===== src/rtl/vga_pkg.sv =====
// Shared VGA timing constants, colour width and packed RGB type for the
// vga_sync_ctrl timing generator and its axis counters.
package vga_pkg;

  localparam int COLOR_W = 4;

  // 640x480@60 default geometry, per axis: visible, front porch, sync, back porch
  localparam int H_VIS_DEF  = 640;
  localparam int H_FP_DEF   = 16;
  localparam int H_SYNC_DEF = 96;
  localparam int H_BP_DEF   = 48;
  localparam int V_VIS_DEF  = 480;
  localparam int V_FP_DEF   = 10;
  localparam int V_SYNC_DEF = 2;
  localparam int V_BP_DEF   = 33;

  localparam int H_TOT = H_VIS_DEF + H_FP_DEF + H_SYNC_DEF + H_BP_DEF;
  localparam int V_TOT = V_VIS_DEF + V_FP_DEF + V_SYNC_DEF + V_BP_DEF;

  typedef struct packed {
    logic [COLOR_W-1:0] r;
    logic [COLOR_W-1:0] g;
    logic [COLOR_W-1:0] b;
  } rgb12_t;

endpackage


===== src/rtl/vga_axis_cnt.sv =====
// One VGA axis: wrapping counter with increment enable, wrap flag and
// visible/sync region decode of both the current and the next count.
module vga_axis_cnt #(
  parameter int W    = 10,
  parameter int VIS  = 640,
  parameter int FP   = 16,
  parameter int SYNC = 96,
  parameter int BP   = 48
) (
  input  logic         clk,
  input  logic         rst,
  input  logic         inc_i,
  output logic         wrap_o,
  output logic         vis_o,
  output logic         sync_o,
  output logic [W-1:0] cnt_nx_o,
  output logic         vis_nx_o
);

  localparam logic [W-1:0] LAST    = W'(VIS + FP + SYNC + BP - 1);
  localparam logic [W-1:0] VIS_END = W'(VIS);
  localparam logic [W-1:0] SYNC_LO = W'(VIS + FP);
  localparam logic [W-1:0] SYNC_HI = W'(VIS + FP + SYNC);

  logic [W-1:0] cnt_q, cnt_d;

  always_comb begin
    cnt_d  = cnt_q;
    wrap_o = 1'b0;
    if (inc_i) begin
      if (cnt_q == LAST) begin
        cnt_d  = '0;
        wrap_o = 1'b1;
      end else begin
        cnt_d = cnt_q + W'(1);
      end
    end
  end

  always_ff @(posedge clk) begin
    if (rst) cnt_q <= '0;
    else     cnt_q <= cnt_d;
  end

  assign vis_o    = (cnt_q < VIS_END);
  assign sync_o   = (cnt_q >= SYNC_LO) && (cnt_q < SYNC_HI);
  assign cnt_nx_o = cnt_d;
  assign vis_nx_o = (cnt_d < VIS_END);

endmodule


===== src/rtl/vga_sync_ctrl.sv =====
// 640x480@60 VGA timing generator with a one-pixel registered colour stage.
// Optional macro VGA_BORDER_TEST_EN forces 4'hF on the visible frame edge.
module vga_sync_ctrl
  import vga_pkg::*;
#(
  parameter int CLK_DIV = 4,
  parameter int H_VIS   = H_VIS_DEF,
  parameter int H_FP    = H_FP_DEF,
  parameter int H_SYNC  = H_SYNC_DEF,
  parameter int H_BP    = H_BP_DEF,
  parameter int V_VIS   = V_VIS_DEF,
  parameter int V_FP    = V_FP_DEF,
  parameter int V_SYNC  = V_SYNC_DEF,
  parameter int V_BP    = V_BP_DEF
) (
  input  logic               clk,
  input  logic               rst,
  input  logic [COLOR_W-1:0] Red_in,
  input  logic [COLOR_W-1:0] Green_in,
  input  logic [COLOR_W-1:0] Blue_in,
  output logic [9:0]         Hcnt,
  output logic [8:0]         Vcnt,
  output logic               frame_tick,
  output logic               hs,
  output logic               vs,
  output logic               rdn,
  output logic [COLOR_W-1:0] Red,
  output logic [COLOR_W-1:0] Green,
  output logic [COLOR_W-1:0] Blue
);

  localparam int H_SUM = H_VIS + H_FP + H_SYNC + H_BP;
  localparam int V_SUM = V_VIS + V_FP + V_SYNC + V_BP;
  localparam logic [3:0] DIV_LAST = 4'(CLK_DIV - 1);
  localparam logic [9:0] V_VIS_L  = 10'(V_VIS);

  if (CLK_DIV < 2 || CLK_DIV > 15) begin : g_bad_div
    $error("vga_sync_ctrl: CLK_DIV must be in 2..15");
  end
  if (H_SUM > 1023 || V_SUM > 1023) begin : g_bad_tot
    $error("vga_sync_ctrl: axis totals must fit 10 bits");
  end
  if (H_VIS > 1023 || V_VIS > 512) begin : g_bad_vis
    $error("vga_sync_ctrl: visible area exceeds Hcnt/Vcnt width");
  end

  logic [3:0] div_q, div_d;
  logic       pix_ce;

  logic       h_wrap, h_vis, h_sync, h_vis_nx;
  logic       v_wrap_unused, v_vis, v_sync, v_vis_nx;
  logic [9:0] h_nx, v_nx;

  logic [9:0] hcnt_q, hcnt_d;
  logic [8:0] vcnt_q, vcnt_d;
  logic       tick_q, tick_d;
  logic       hs_q, vs_q, rdn_q;
  logic       pix_vis;
  rgb12_t     rgb_q, rgb_d;

  assign pix_ce = (div_q == DIV_LAST);
  assign div_d  = pix_ce ? 4'd0 : div_q + 4'd1;

  vga_axis_cnt #(
    .W(10), .VIS(H_VIS), .FP(H_FP), .SYNC(H_SYNC), .BP(H_BP)
  ) u_h (
    .clk(clk), .rst(rst), .inc_i(pix_ce),
    .wrap_o(h_wrap), .vis_o(h_vis), .sync_o(h_sync),
    .cnt_nx_o(h_nx), .vis_nx_o(h_vis_nx)
  );

  vga_axis_cnt #(
    .W(10), .VIS(V_VIS), .FP(V_FP), .SYNC(V_SYNC), .BP(V_BP)
  ) u_v (
    .clk(clk), .rst(rst), .inc_i(h_wrap),
    .wrap_o(v_wrap_unused), .vis_o(v_vis), .sync_o(v_sync),
    .cnt_nx_o(v_nx), .vis_nx_o(v_vis_nx)
  );

  // Coordinates follow the counter; sync/colour describe the pixel just left.
  always_comb begin
    hcnt_d  = h_vis_nx ? h_nx : 10'd0;
    vcnt_d  = v_vis_nx ? v_nx[8:0] : 9'd0;
    tick_d  = pix_ce && h_wrap && (v_nx == V_VIS_L);
    pix_vis = h_vis && v_vis;
    rgb_d   = pix_vis ? {Red_in, Green_in, Blue_in} : '0;
`ifdef VGA_BORDER_TEST_EN
    // hcnt_q/vcnt_q still hold the coordinate of the pixel being sampled
    if (pix_vis && (hcnt_q == 10'd0 || hcnt_q == 10'(H_VIS - 1) ||
                    vcnt_q == 9'd0  || vcnt_q == 9'(V_VIS - 1))) begin
      rgb_d = '1;
    end
`endif
  end

  always_ff @(posedge clk) begin
    if (rst) begin
      div_q  <= '0;
      hcnt_q <= '0;
      vcnt_q <= '0;
      tick_q <= 1'b0;
      hs_q   <= 1'b1;
      vs_q   <= 1'b1;
      rdn_q  <= 1'b1;
      rgb_q  <= '0;
    end else begin
      div_q  <= div_d;
      tick_q <= tick_d;
      if (pix_ce) begin
        hcnt_q <= hcnt_d;
        vcnt_q <= vcnt_d;
        hs_q   <= ~h_sync;
        vs_q   <= ~v_sync;
        rdn_q  <= ~pix_vis;
        rgb_q  <= rgb_d;
      end
    end
  end

  assign Hcnt       = hcnt_q;
  assign Vcnt       = vcnt_q;
  assign frame_tick = tick_q;
  assign hs         = hs_q;
  assign vs         = vs_q;
  assign rdn        = rdn_q;
  assign Red        = rgb_q.r;
  assign Green      = rgb_q.g;
  assign Blue       = rgb_q.b;

endmodule


===== config.mk =====
export PLATFORM = ihp-sg13g2
export DESIGN_NAME = vga_sync_ctrl
export DESIGN_NICKNAME = d
export VERILOG_FILES = /design/src/rtl/vga_pkg.sv /design/src/rtl/vga_axis_cnt.sv /design/src/rtl/vga_sync_ctrl.sv
export SDC_FILE = /design/constraint.sdc
export NUM_CORES = 1
export LEC_CHECK = 0
export BUFFER_PORTS_ARGS = -buffer_cell sg13g2_buf_2
export CORE_ASPECT_RATIO = 0.5
export CORE_MARGIN = 24
export CORE_UTILIZATION = 55
export CTS_BUF_LIST = sg13g2_buf_16
export CTS_CLUSTER_DIAMETER = 200
export DETAILED_ROUTE_END_ITERATION = 8
export PLACE_DENSITY = 0.91
export SYNTH_ARGS = -nofsm -noshare
export SYNTH_HDL_FRONTEND = slang
export SYNTH_SLANG_ARGS = --single-unit

===== constraint.sdc =====
create_clock -name clk -period 1.94 [get_ports clk]
set_input_delay 0.291 -clock clk [delete_from_list [all_inputs] [get_ports clk]]
set_output_delay 0.291 -clock clk [all_outputs]
set_load 0.05 [all_outputs]

==> summary.md, run 1 <==
| Metric | Value |
|---|---|
| Via count | `around 2400` |
| Leak | `between 150 and 200 nW` |
| I/O pins | `49` |
| Vias per std cell | `around 5.8` |
| Initial DRC Count | `approximately 180` |
| Mux share of post-synthesis cell area | `0%` |
| Antenna violations before repair | `0` |
| Later-pin clock latency in the skew report | `0.21 ns` |
| Layout cell share with drive strength beyond 1 | `between 15 and 20%` |
| Worst Tran Pin Value | `a little over 0.4 ns` |
| Syn Inst Count | `roughly 280` |
| Largest family of logic cells by synthesized area | `simple AND/OR/NAND/NOR gates` |
| Hold Path Class | `in -> reg` |
| FF-to-FF setup slack | `0.28 ns` |
| Most frequent cells in the layout | `59 x dfrbpq_1, 59 x tiehi, 48 x buf_2` |
| Post-route design area | `around 0.0066 sq mm` |
| H-tree Lvls | `4` |
| Num Clock Sinks | `59` |
| PortBufs | `48` |
| CP Cell Sequence | `and2_1 > nand3_1 > nor4_2 > a221oi_1 > o21ai_1 > o21ai_1` |
| Worst-case vdd ir drop | `between 10000 and 15000 uV` |
| Finished Core Util | `approximately three quarters` |
| Area Overhead vs Synth | `33.4%` |
| Hold_buf cts | `0` |
| WP data required | `just over 2 ns` |
| Crit share post-route | `between 80 and 90%` |
| Synthesized flop and latch total | `just under 60` |
| Wire per inst | `24.2 microns` |
| DP Area | `slightly below 0.006 sq mm` |
| Clock skew | `0.0130 ns` |
| Max-fanout violation count | `1` |
| Die Y | `115 microns` |
| Slowest cell on crit path | `nor4_2` |
| Fillers | `between 300 and 400` |
| CTS tree | `built` |
| GRT Util Overall | `6.82%` |
| Max cap viols | `0` |
| CP Launch Type | `register` |
| Vias in the first global route | `between 2000 and 2500` |
| Final HPWL DP | `~7300 microns` |
| Pwr Density | `around 530 mW/mm^2` |
| Crit-path most repeated cell | `o21ai_1` |
| Drt pass-1 iters | `4` |
| Post-synth cell types | `30` |
| Fin crit period | `1.66 ns` |
| Cell Area, Synth | `between 0.004 and 0.005 sq mm` |
| WS Path Type | `reg -> reg` |
| Fmax | `601 MHz` |
| N_taps | `0` |
| Ant diodes | `0` |
| Status | `finished with violations` |
| Core Area | `0.00861 sq mm` |
| Initial Util | `57.6%` |
| Failing checks | `max-fanout violations` |
| Delay of the slowest critical-path stage | `0.35 ns` |
| Antenna-violating nets left | `0` |
| Syn Area/Cell | `17.8 sq um` |
| # setup viols final | `0` |
| Setup TNS | `0 ns` |
| CP Capture Type | `register` |
| Reg area | `0.00289 sq mm` |
| Complex-gate fraction of the synthesized area | `between 8 and 9%` |
| First-pass GRT wire length | `15700 microns` |
| Max clock buf depth | `2` |
| CTS Root Cell | `buf_16` |
| Full die area | `approximately 0.021 sq mm` |
| RSZ-0062 raised after global routing | `no` |
| Final #Nets | `420` |
| Post-CTS Resized | `0` |
| Total congestion overflow | `0` |
| Xor/xnor share of the synthesized area | `under 10%` |
| Final Hold Viols | `0` |
| Area of the multi-input gates | `between 0.0015 and 0.002 sq mm` |
| CP max FO | `7` |
| Clock slew at reported path FFs | `roughly 0.02 ns` |
| Placement Rows | `17` |
| Post-synthesis simple-gate area fraction | `22.5%` |
| Postcts setup bufs | `0` |
| Chip width | `about 180 microns` |
| Part of the Yosys area used for sequential elements | `58.4%` |
| Total Routed Length | `about 9900 microns` |
| Slew margin rel. | `83.7%` |
| Synth Warn # | `1` |
| DRC | `0` |
| Pin count of the biggest net entering global routing | `17` |
| CTS Buf Count | `17` |
| Final Max Slew Viols | `0` |
| RePlAce Congestion | `roughly 0.54` |
| WP data arrival | `around 1.7 ns` |
layer usage:
layer,GRT usage (%),up-vias,routed length [microns]
Metal1,-,1196,-
Metal3,9.86,105,4130
Metal2,18.5,1061,5110
Metal5,0,-,0
Metal4,0.271,0,656
logic make-up (layout without fill, tap and decap cells):
family | after synthesis | count (layout)
buf+inv | 30 | 103
flops | 59 | 59
xor+xnor | 20 | 20
compound gates | 45 | 45
simple gates | 123 | 123
other cells | 1 | 59
final timing paths:
path               startpoint        to  cells after the start
setup / recovery     div_q[0]   Vcnt[5]                      6
hold / removal    Green_in[0]  Green[0]                      3
setup reg to reg     div_q[0]   Vcnt[5]                      6
hold reg to reg       Vcnt[6]   Vcnt[6]                      2
Yosys cell counts, drive strengths merged:
cell    instances  share of area, %
nand4           7               1.5
tiehi           1              0.15
or4             1              0.29
nor2           29               4.3
and3            3              0.77
o21ai          25               4.6
a21o            2              0.51
or2             2              0.37
inv            17               1.9
a22oi          13               2.8
nor2b           3              0.55
xnor2          11               3.2
nand3b          1              0.26
dfrbpq         59                58
a21oi           4              0.73
or3             2              0.51
xor2            9               2.6
a221oi          1              0.29
buf            13               2.3
nor4            8               2.2
nand3          12               2.2
nand2          28               4.2
and4            3              0.88
and2            9               1.6
nor3            7               1.3
nand2b          8               1.5
report_power, final:
part           internal (mW)  switching (mW)  total [mW]
clock                   1.27           0.446        1.71
combinational         0.0259          0.0676      0.0936
sequential              1.66         0.00731        1.67
total                   2.96           0.521        3.48
flip-flops by register name (all words and copies together), names as in the netlist:
signal and cells:
div_q 4, Vcnt 9, frame_tick 1, Hcnt 10, vs 1, u_h.cnt_q 10
Red 4, rdn 1, hs 1, u_v.cnt_q 10, Blue 4, Green 4
cell type report:
cell class	count	share of cell area (%)
clock inverters	5	0.412
tie cells	59	6.48
multi-input cells	188	28.0
inverters	17	1.40
flip-flops and latches	59	43.7
clock buffers	17	11.7
repair buffers	64	8.35
per-stage QoR:
step	power [mW]	std cells	worst slack (ns)	hold WS [ns]
6_report	3.48	409	0.276	0.264
5_1_grt	3.56	409	0.130	0.258
4_1_cts	3.49	409	0.274	0.252
3_5_place_dp	1.77	387	0.303	0.275
3_3_place_gp	1.77	387	0.402	0.272
2_1_floorplan	1.74	336	0.546	0.267
worst max-delay path: cells and delay by family (launching register included):
kind	cells	cell delay [ns]
AND/OR/NAND/NOR	3	0.72
flip-flops	1	0.21
AO/OA/AOI/OAI	3	0.61
No activity file was read; power rests on OpenSTA's default activity.
==> run 2: changes to the inputs <==
- CELL_PAD_IN_SITES_DETAIL_PLACEMENT: unset -> 0
- CELL_PAD_IN_SITES_GLOBAL_PLACEMENT: unset -> 1
- CORE_UTILIZATION: 55 -> 45
- PLACE_DENSITY: 0.91 -> 0.92
==> summary.md, run 2 (synthesis gave the netlist of run 1 again) <==
| Metric | Value |
|---|---|
| Most frequent cells in the layout | `59 x dfrbpq_1, 59 x tiehi, 48 x buf_2` |
| CP Launch Type | `register` |
| Dpl ws | `0.347 ns (+0.0434 ns)` |
| Max cap viols | `0 (unchanged)` |
| Fmax | `586 MHz (-2.5%)` |
| N_taps | `0 (unchanged)` |
| WP data required | `2.00 ns (-0.02 ns)` |
| Wire length on Metal2 | `4730 microns (-7.5%)` |
| Pwr Density | `525 mW/mm^2 (-0.32%)` |
| Sw power | `0.520 mW (-0.10%)` |
| Max clock buf depth | `2 (unchanged)` |
| Reg area | `0.00289 sq mm (unchanged)` |
| Area of the multi-input gates | `0.00185 sq mm (unchanged)` |
| Pin count of the biggest net entering global routing | `17 (unchanged)` |
| DRC | `0 (unchanged)` |
| WL Metal4 | `291 microns (-56%)` |
| Hold slack final | `0.263 ns (-0.00129 ns)` |
| Fillers | `455 (+33%)` |
| Total power | `3.48 mW (about the same)` |
| Worst Tran Pin Value | `0.342 ns (-0.0661 ns)` |
| Area Overhead vs Synth | `33.8%` |
| Final #Nets | `423 (+0.71%)` |
| HP Start | `Red_in[3]` |
| Vias per std cell | `5.46 (-5.4%)` |
| Slew margin rel. | `86.4% (+2.6 points)` |
| Failing checks | `max-fanout violations` |
| Vias in the first global route | `2407 (+1.6%)` |
| Final HPWL DP | `7460 microns (+2.3%)` |
| Placement Rows | `18 (+1)` |
| Core Area | `0.0101 sq mm (+17%)` |
| Post-route design area | `0.00663 sq mm (+0.33%)` |
| RSZ-0062 raised after global routing | `no` |
| Postcts setup bufs | `0 (unchanged)` |
| Worst r2r src | `u_v.cnt_q[3]` |
| Clock network fraction of total power | `49.4% (about the same)` |
| Initial DRC Count | `117 (-34%)` |
| Sequential Power Share | `48.0% (about the same)` |
| Total congestion overflow | `0 (unchanged)` |
| Setup TNS | `0 ns (unchanged)` |
| Metal3 WL | `4410 microns (+6.8%)` |
| CP max FO | `6 (-1)` |
| Final Max Slew Viols | `0 (unchanged)` |
| Reg2reg end | `Vcnt[7]` |
| RePlAce Congestion | `0.537 (-0.89%)` |
| Initial Util | `49.1% (-8.5 points)` |
| WS Path Type | `reg -> reg` |
| Finished Core Util | `65.7% (-11 points)` |
| Num Clock Sinks | `59 (unchanged)` |
| CTS Buf Count | `17 (unchanged)` |
| Die Y | `122 microns (+6.2%)` |
| Antenna violations before repair | `0 (unchanged)` |
| PortBufs | `48 (unchanged)` |
| P_int | `2.96 mW (about the same)` |
| DP Area | `0.00583 sq mm (+0.37%)` |
| Hold_buf cts | `0 (unchanged)` |
| Switching share of total power | `15.0% (-0.016 points)` |
| Ant diodes | `0 (unchanged)` |
| Drt pass-1 iters | `4 (unchanged)` |
| Hold Path Class | `in -> reg` |
| Chip width | `196 microns (+7.8%)` |
| Via count | `2251 (-4.7%)` |
| Post-route setup slack | `0.233 ns (-0.0422 ns)` |
| Later-pin clock latency in the skew report | `0.21 ns (about the same)` |
| Crit share post-route | `88.0% (+2.2 points)` |
| Hold EP | `Red[3]` |
| FF-to-FF setup slack | `0.23 ns (-0.04 ns)` |
| I/O pins | `49 (unchanged)` |
| First-pass GRT wire length | `15300 microns (-2.3%)` |
| Reg2Reg Depth | `6 (unchanged)` |
| CTS Root Cell | `buf_16` |
| Post-CTS Resized | `0 (unchanged)` |
| Status | `finished with violations` |
| Final Hold Viols | `0 (unchanged)` |
| Layout cell share with drive strength beyond 1 | `16.7% (-0.12 points)` |
| Clock slew at reported path FFs | `0.02 ns (about the same)` |
| Worst Hold Depth | `3 (unchanged)` |
| WP data arrival | `1.77 ns (+0.03 ns)` |
| Antenna-violating nets left | `0 (unchanged)` |
| # placed instances | `390 (+0.78%)` |
| H-tree Lvls | `4 (unchanged)` |
| Combinational power share | `2.6% (about the same)` |
| Leak | `267 nW (+51%)` |
| Max-fanout violation count | `1 (unchanged)` |
| Fin crit period | `1.71 ns (+0.0422 ns)` |
| CP Capture Type | `register` |
| Finished Layout Cells | `412 (+0.73%)` |
| Wire per inst | `22.9 microns (-5.4%)` |
| Worst-case vdd ir drop | `3430 uV (-72%)` |
| # setup viols final | `0 (unchanged)` |
| CTS tree | `built` |
| Top sig layer | `Metal4` |
| Total Routed Length | `9430 microns (-4.8%)` |
| GRT Util Overall | `5.75% (-1.1 points)` |
| Full die area | `0.0240 sq mm (+14%)` |
| Clock skew | `0.00569 ns (-0.00735 ns)` |
-- run 2: critical path: stages, from the launching register on --
cell,delay [ns]
dfrbpq_1,0.24
nand4_1,0.18
nor4_1,0.22
nand4_1,0.28
a221oi_1,0.24
o21ai_1,0.24
o21ai_1,0.16
-- run 2: worst max-delay path by stage --
stage                            start      end  slack, ns  cells after the start
after floorplan           u_h.cnt_q[8]  Vcnt[1]       0.55                      6
after global placement    u_v.cnt_q[3]  Vcnt[5]       0.48                      6
after detailed placement  u_v.cnt_q[3]  Vcnt[7]       0.35                      6
after CTS                 u_v.cnt_q[3]  Vcnt[7]       0.27                      6
after global routing      u_v.cnt_q[3]  Vcnt[7]       0.09                      6
final                     u_v.cnt_q[3]  Vcnt[7]       0.23                      6
-- run 2: metal layers --
layer,vias up,global-route usage (%)
Metal1,1201,-
Metal4,0,0.427
Metal3,57,9.56
Metal5,-,0
Metal2,993,13.6
-- run 2: power by group through the flow --
stage               registers [mW]  logic [mW]  clock network (mW)
finish                        1.67      0.0915                1.72
detailed placement            1.68      0.0894                   0
global route                  1.67       0.102                1.79
global placement              1.68      0.0879                   0
CTS                           1.67      0.0900                1.74
floorplan                     1.70      0.0430                   0
-- run 2: final cells by class --
class / instances / share of cell area, %
tie: 59 / 6.46
clock inverter: 5 / 0.411
multi-input combinational: 188 / 27.9
inverter: 17 / 1.40
sequential: 59 / 43.6
clock buffer: 17 / 11.6
timing repair buffer: 67 / 8.65
==> run 3: changes to the inputs <==
- CORE_UTILIZATION: 45 -> 46
- PLACE_DENSITY: 0.92 -> 0.93
- SYNTH_HIERARCHICAL: unset -> 1
==> summary.md, run 3 <==
| Metric | Value |
|---|---|
| Hold EP | `u_v/cnt_q[6]` |
| Metal3 WL | `5150 microns (+17%)` |
| Cell Area, Synth | `0.00594 sq mm (+20%)` |
| CP Launch Type | `register` |
| Clock skew | `0.00690 ns (+0.00121 ns)` |
| # setup viols final | `0 (unchanged)` |
| Reg2Reg Depth | `13 (+7)` |
| Worst-case vdd ir drop | `9050 uV (+160%)` |
| Synth Warn # | `5 (+4)` |
| N_taps | `0 (unchanged)` |
| Clock network fraction of total power | `49.8% (+0.4 points)` |
| Core Area | `0.0121 sq mm (+20%)` |
| Synthesized flop and latch total | `59 (unchanged)` |
| Vias in the first global route | `2889 (+20%)` |
| Reg2reg end | `frame_tick` |
| H-tree Lvls | `4 (unchanged)` |
| Sw power | `0.564 mW (+8.4%)` |
| Final Max Slew Viols | `0 (unchanged)` |
| PortBufs | `48 (unchanged)` |
| Die Y | `128 microns (+5.1%)` |
| Fmax | `537 MHz (-8.3%)` |
| Combinational power share | `3.3% (+0.7 points)` |
| DP Area | `0.00677 sq mm (+16%)` |
| Worst Tran Pin Value | `0.328 ns (-0.0135 ns)` |
| Max clock buf depth | `2 (unchanged)` |
| RePlAce Congestion | `0.498 (-7.2%)` |
| Antenna violations before repair | `0 (unchanged)` |
| Dominant synthesized flop cell | `dfrbpq_1` |
| DRC | `0 (unchanged)` |
| Post-synth cell types | `35 (+17%)` |
| Post-route setup slack | `0.0794 ns (-0.154 ns)` |
| Pin count of the biggest net entering global routing | `17 (unchanged)` |
| Top-area cell type share of the netlist area | `48.6% (-9.7 points)` |
| Syn Area/Cell | `16.4 sq um (-7.9%)` |
| Final #Nets | `528 (+25%)` |
| Later-pin clock latency in the skew report | `0.21 ns (about the same)` |
| Most frequent cells in the layout | `59 x tiehi, 55 x dfrbpq_1, 54 x o21ai_1` |
| Full die area | `0.0268 sq mm (+12%)` |
| I/O pins | `49 (unchanged)` |
| RSZ-0062 raised after global routing | `yes` |
| FF-to-FF setup slack | `0.08 ns (-0.15 ns)` |
| Antenna-violating nets left | `0 (unchanged)` |
| Xor/xnor share of the synthesized area | `4.64% (-1.2 points)` |
| Ant diodes | `0 (unchanged)` |
| WL Metal4 | `226 microns (-22%)` |
| Total congestion overflow | `0 (unchanged)` |
| Part of the Yosys area used for sequential elements | `48.6% (-9.7 points)` |
| Total power | `3.55 mW (+2.1%)` |
| Num Clock Sinks | `59 (unchanged)` |
| Via count | `2868 (+27%)` |
| WP data arrival | `1.93 ns (+0.16 ns)` |
| Leading cell type in the layout, fill and taps excluded | `tiehi` |
| CP Capture Type | `register` |
| Vias per std cell | `5.44 (-0.39%)` |
| Fin crit period | `1.86 ns (+0.154 ns)` |
| CTS Buf Count | `17 (unchanged)` |
| Syn Inst Count | `362 (+30%)` |
| Hold Path Class | `in -> reg` |
| Layout cell share with drive strength beyond 1 | `16.9% (+0.14 points)` |
| Total Routed Length | `11400 microns (+21%)` |
| Leak | `320 nW (+20%)` |
| Chip width | `209 microns (+6.3%)` |
| Post-route design area | `0.00778 sq mm (+17%)` |
| Mux share of post-synthesis cell area | `0.336% (+0.34 points)` |
| Dpl ws | `0.0351 ns (-0.311 ns)` |
| Initial Util | `49.0% (-0.056 points)` |
| WP data required | `2.01 ns (about the same)` |
| Failing checks | `max-fanout violations` |
| Wire length on Metal2 | `6000 microns (+27%)` |
| Worst Hold Depth | `2 (-1)` |
| CTS tree | `built` |
| Max cap viols | `0 (unchanged)` |
| Worst r2r src | `div_q[2]` |
| Post-synthesis simple-gate area fraction | `28.0% (+5.6 points)` |
| Largest family of logic cells by synthesized area | `simple AND/OR/NAND/NOR gates` |
| Synth area leader | `dfrbpq_1` |
| Setup TNS | `0 ns (unchanged)` |
| Top sig layer | `Metal4` |
| Status | `finished with violations` |
| First-pass GRT wire length | `18000 microns (+18%)` |
| Top-count cell post-synth | `dfrbpq_1` |
| GRT Util Overall | `5.99% (+0.24 points)` |
| Clock slew at reported path FFs | `0.02 ns (about the same)` |
| Hold_buf cts | `0 (unchanged)` |
| Area Overhead vs Synth | `30.9%` |
| Final HPWL DP | `8500 microns (+14%)` |
| Max-fanout violation count | `1 (unchanged)` |
| Fillers | `601 (+32%)` |
| Pwr Density | `456 mW/mm^2 (-13%)` |
| Slew margin rel. | `86.9% (+0.54 points)` |
| Complex-gate fraction of the synthesized area | `10.7% (+1.7 points)` |
| Commonest cells in the netlist | `59 x dfrbpq_1, 54 x o21ai_1, 35 x nor2b_1` |
| WS Path Type | `reg -> reg` |
| Initial DRC Count | `164 (+40%)` |
| CP max FO | `3 (-3)` |
| Placement Rows | `20 (+2)` |
| P_int | `2.98 mW (+0.95%)` |
| HP Start | `rst` |
| Sequential Power Share | `47.0% (-1.0 points)` |
| Crit share post-route | `95.9% (+7.9 points)` |
| Wire per inst | `21.6 microns (-5.7%)` |
| Drt pass-1 iters | `4 (unchanged)` |
| CTS Root Cell | `buf_16` |
| Switching share of total power | `15.9% (+0.92 points)` |
| Top cells by area, synth | `dfrbpq_1 49%, o21ai_1 8.2%, nor2b_1 5.3%, nand3b_1 4.3%, xnor2_1 3.4%` |
| Final Hold Viols | `0 (unchanged)` |
run 3: cell count changes after synthesis, sizes merged, moves of 3 or more:
| cell | delta |
|---|---|
| nand2b | +6 |
| nand3b | +19 |
| a21oi | +7 |
| o21ai | +29 |
| nor2b | +32 |
| a22oi | -13 |
| xnor2 | +3 |
| or4 | +12 |
| nor2 | -6 |
| nand2 | -12 |
| and2 | -7 |
| buf | +14 |
| xor2 | -4 |
| inv | +3 |
run 3: repair_timing:
item                                   CTS  global route
gates resized for setup                  1            11
setup buffers                            0            16
pin swaps                                0             5
setup endpoints to repair                1            14
endpoints found under the hold margin    0             0
run 3: power groups by stage:
stage	logic (mW)	registers [mW]	clock network (mW)
4_1_cts	0.111	1.67	1.79
2_1_floorplan	0.0703	1.69	0
5_1_grt	0.129	1.67	1.86
3_5_place_dp	0.110	1.68	0
6_report	0.116	1.67	1.77
3_3_place_gp	0.109	1.68	0
run 3: area by class of cell:
type	instances	area, sq um	area share [%]
multi-input combinational	253	2610	33.6
timing repair buffer	104	865	11.1
inverter	20	122	1.56
clock inverter	15	81.6	1.05
clock buffer	17	771	9.91
sequential	59	2900	37.2
tie	59	428	5.50
run 3: worst max path at each step:
stage               slack (ns)      from  depth (start not counted)         end
floorplan                -0.09  div_q[2]                         18     Vcnt[0]
global placement           0.1  div_q[0]                         13     Vcnt[0]
detailed placement        0.04  div_q[0]                         13     Vcnt[8]
CTS                      0.004  div_q[0]                         13     Vcnt[8]
global route             -0.02  div_q[3]                         13  frame_tick
finish                    0.08  div_q[2]                         13  frame_tick
run 3: cell families (layout without fill, tap and decap cells):
logic type / Yosys count / in the layout
xor gates and xnor gates: 19 / 19
other: 3 / 59
AOI/OAI and AO/OA: 68 / 68
and+or+nand+nor: 165 / 165
muxes: 1 / 1
buffers and inverters: 47 / 156
DFF: 59 / 59
run 3: through the flow:
stage | util (%) | hold WS [ns] | std cells
2_1_floorplan | - | 0.294 | 418
3_3_place_gp | 55.9 | 0.289 | 479
3_5_place_dp | 55.9 | 0.292 | 479
4_1_cts | 62.9 | 0.241 | 511
5_1_grt | 64.2 | 0.241 | 527
6_report | 64.2 | 0.250 | 527
run 3: per-layer routing:
layer	global-route usage (%)	vias to the layer above
Metal5	0	-
Metal3	9.63	58
Metal2	15.0	1268
Metal1	-	1542
Metal4	0.0170	0
run 3: worst max-delay path, stage by stage (launching register included):
cell,delay [ns]
dfrbpq_2,0.18
or2_1,0.11
or2_2,0.16
inv_8,0.03
and4_1,0.17
nand2_2,0.07
nor2_2,0.10
and3_2,0.17
buf_2,0.09
nand3_1,0.12
xnor2_1,0.17
nor2_1,0.08
nand3_1,0.13
nor4_2,0.13
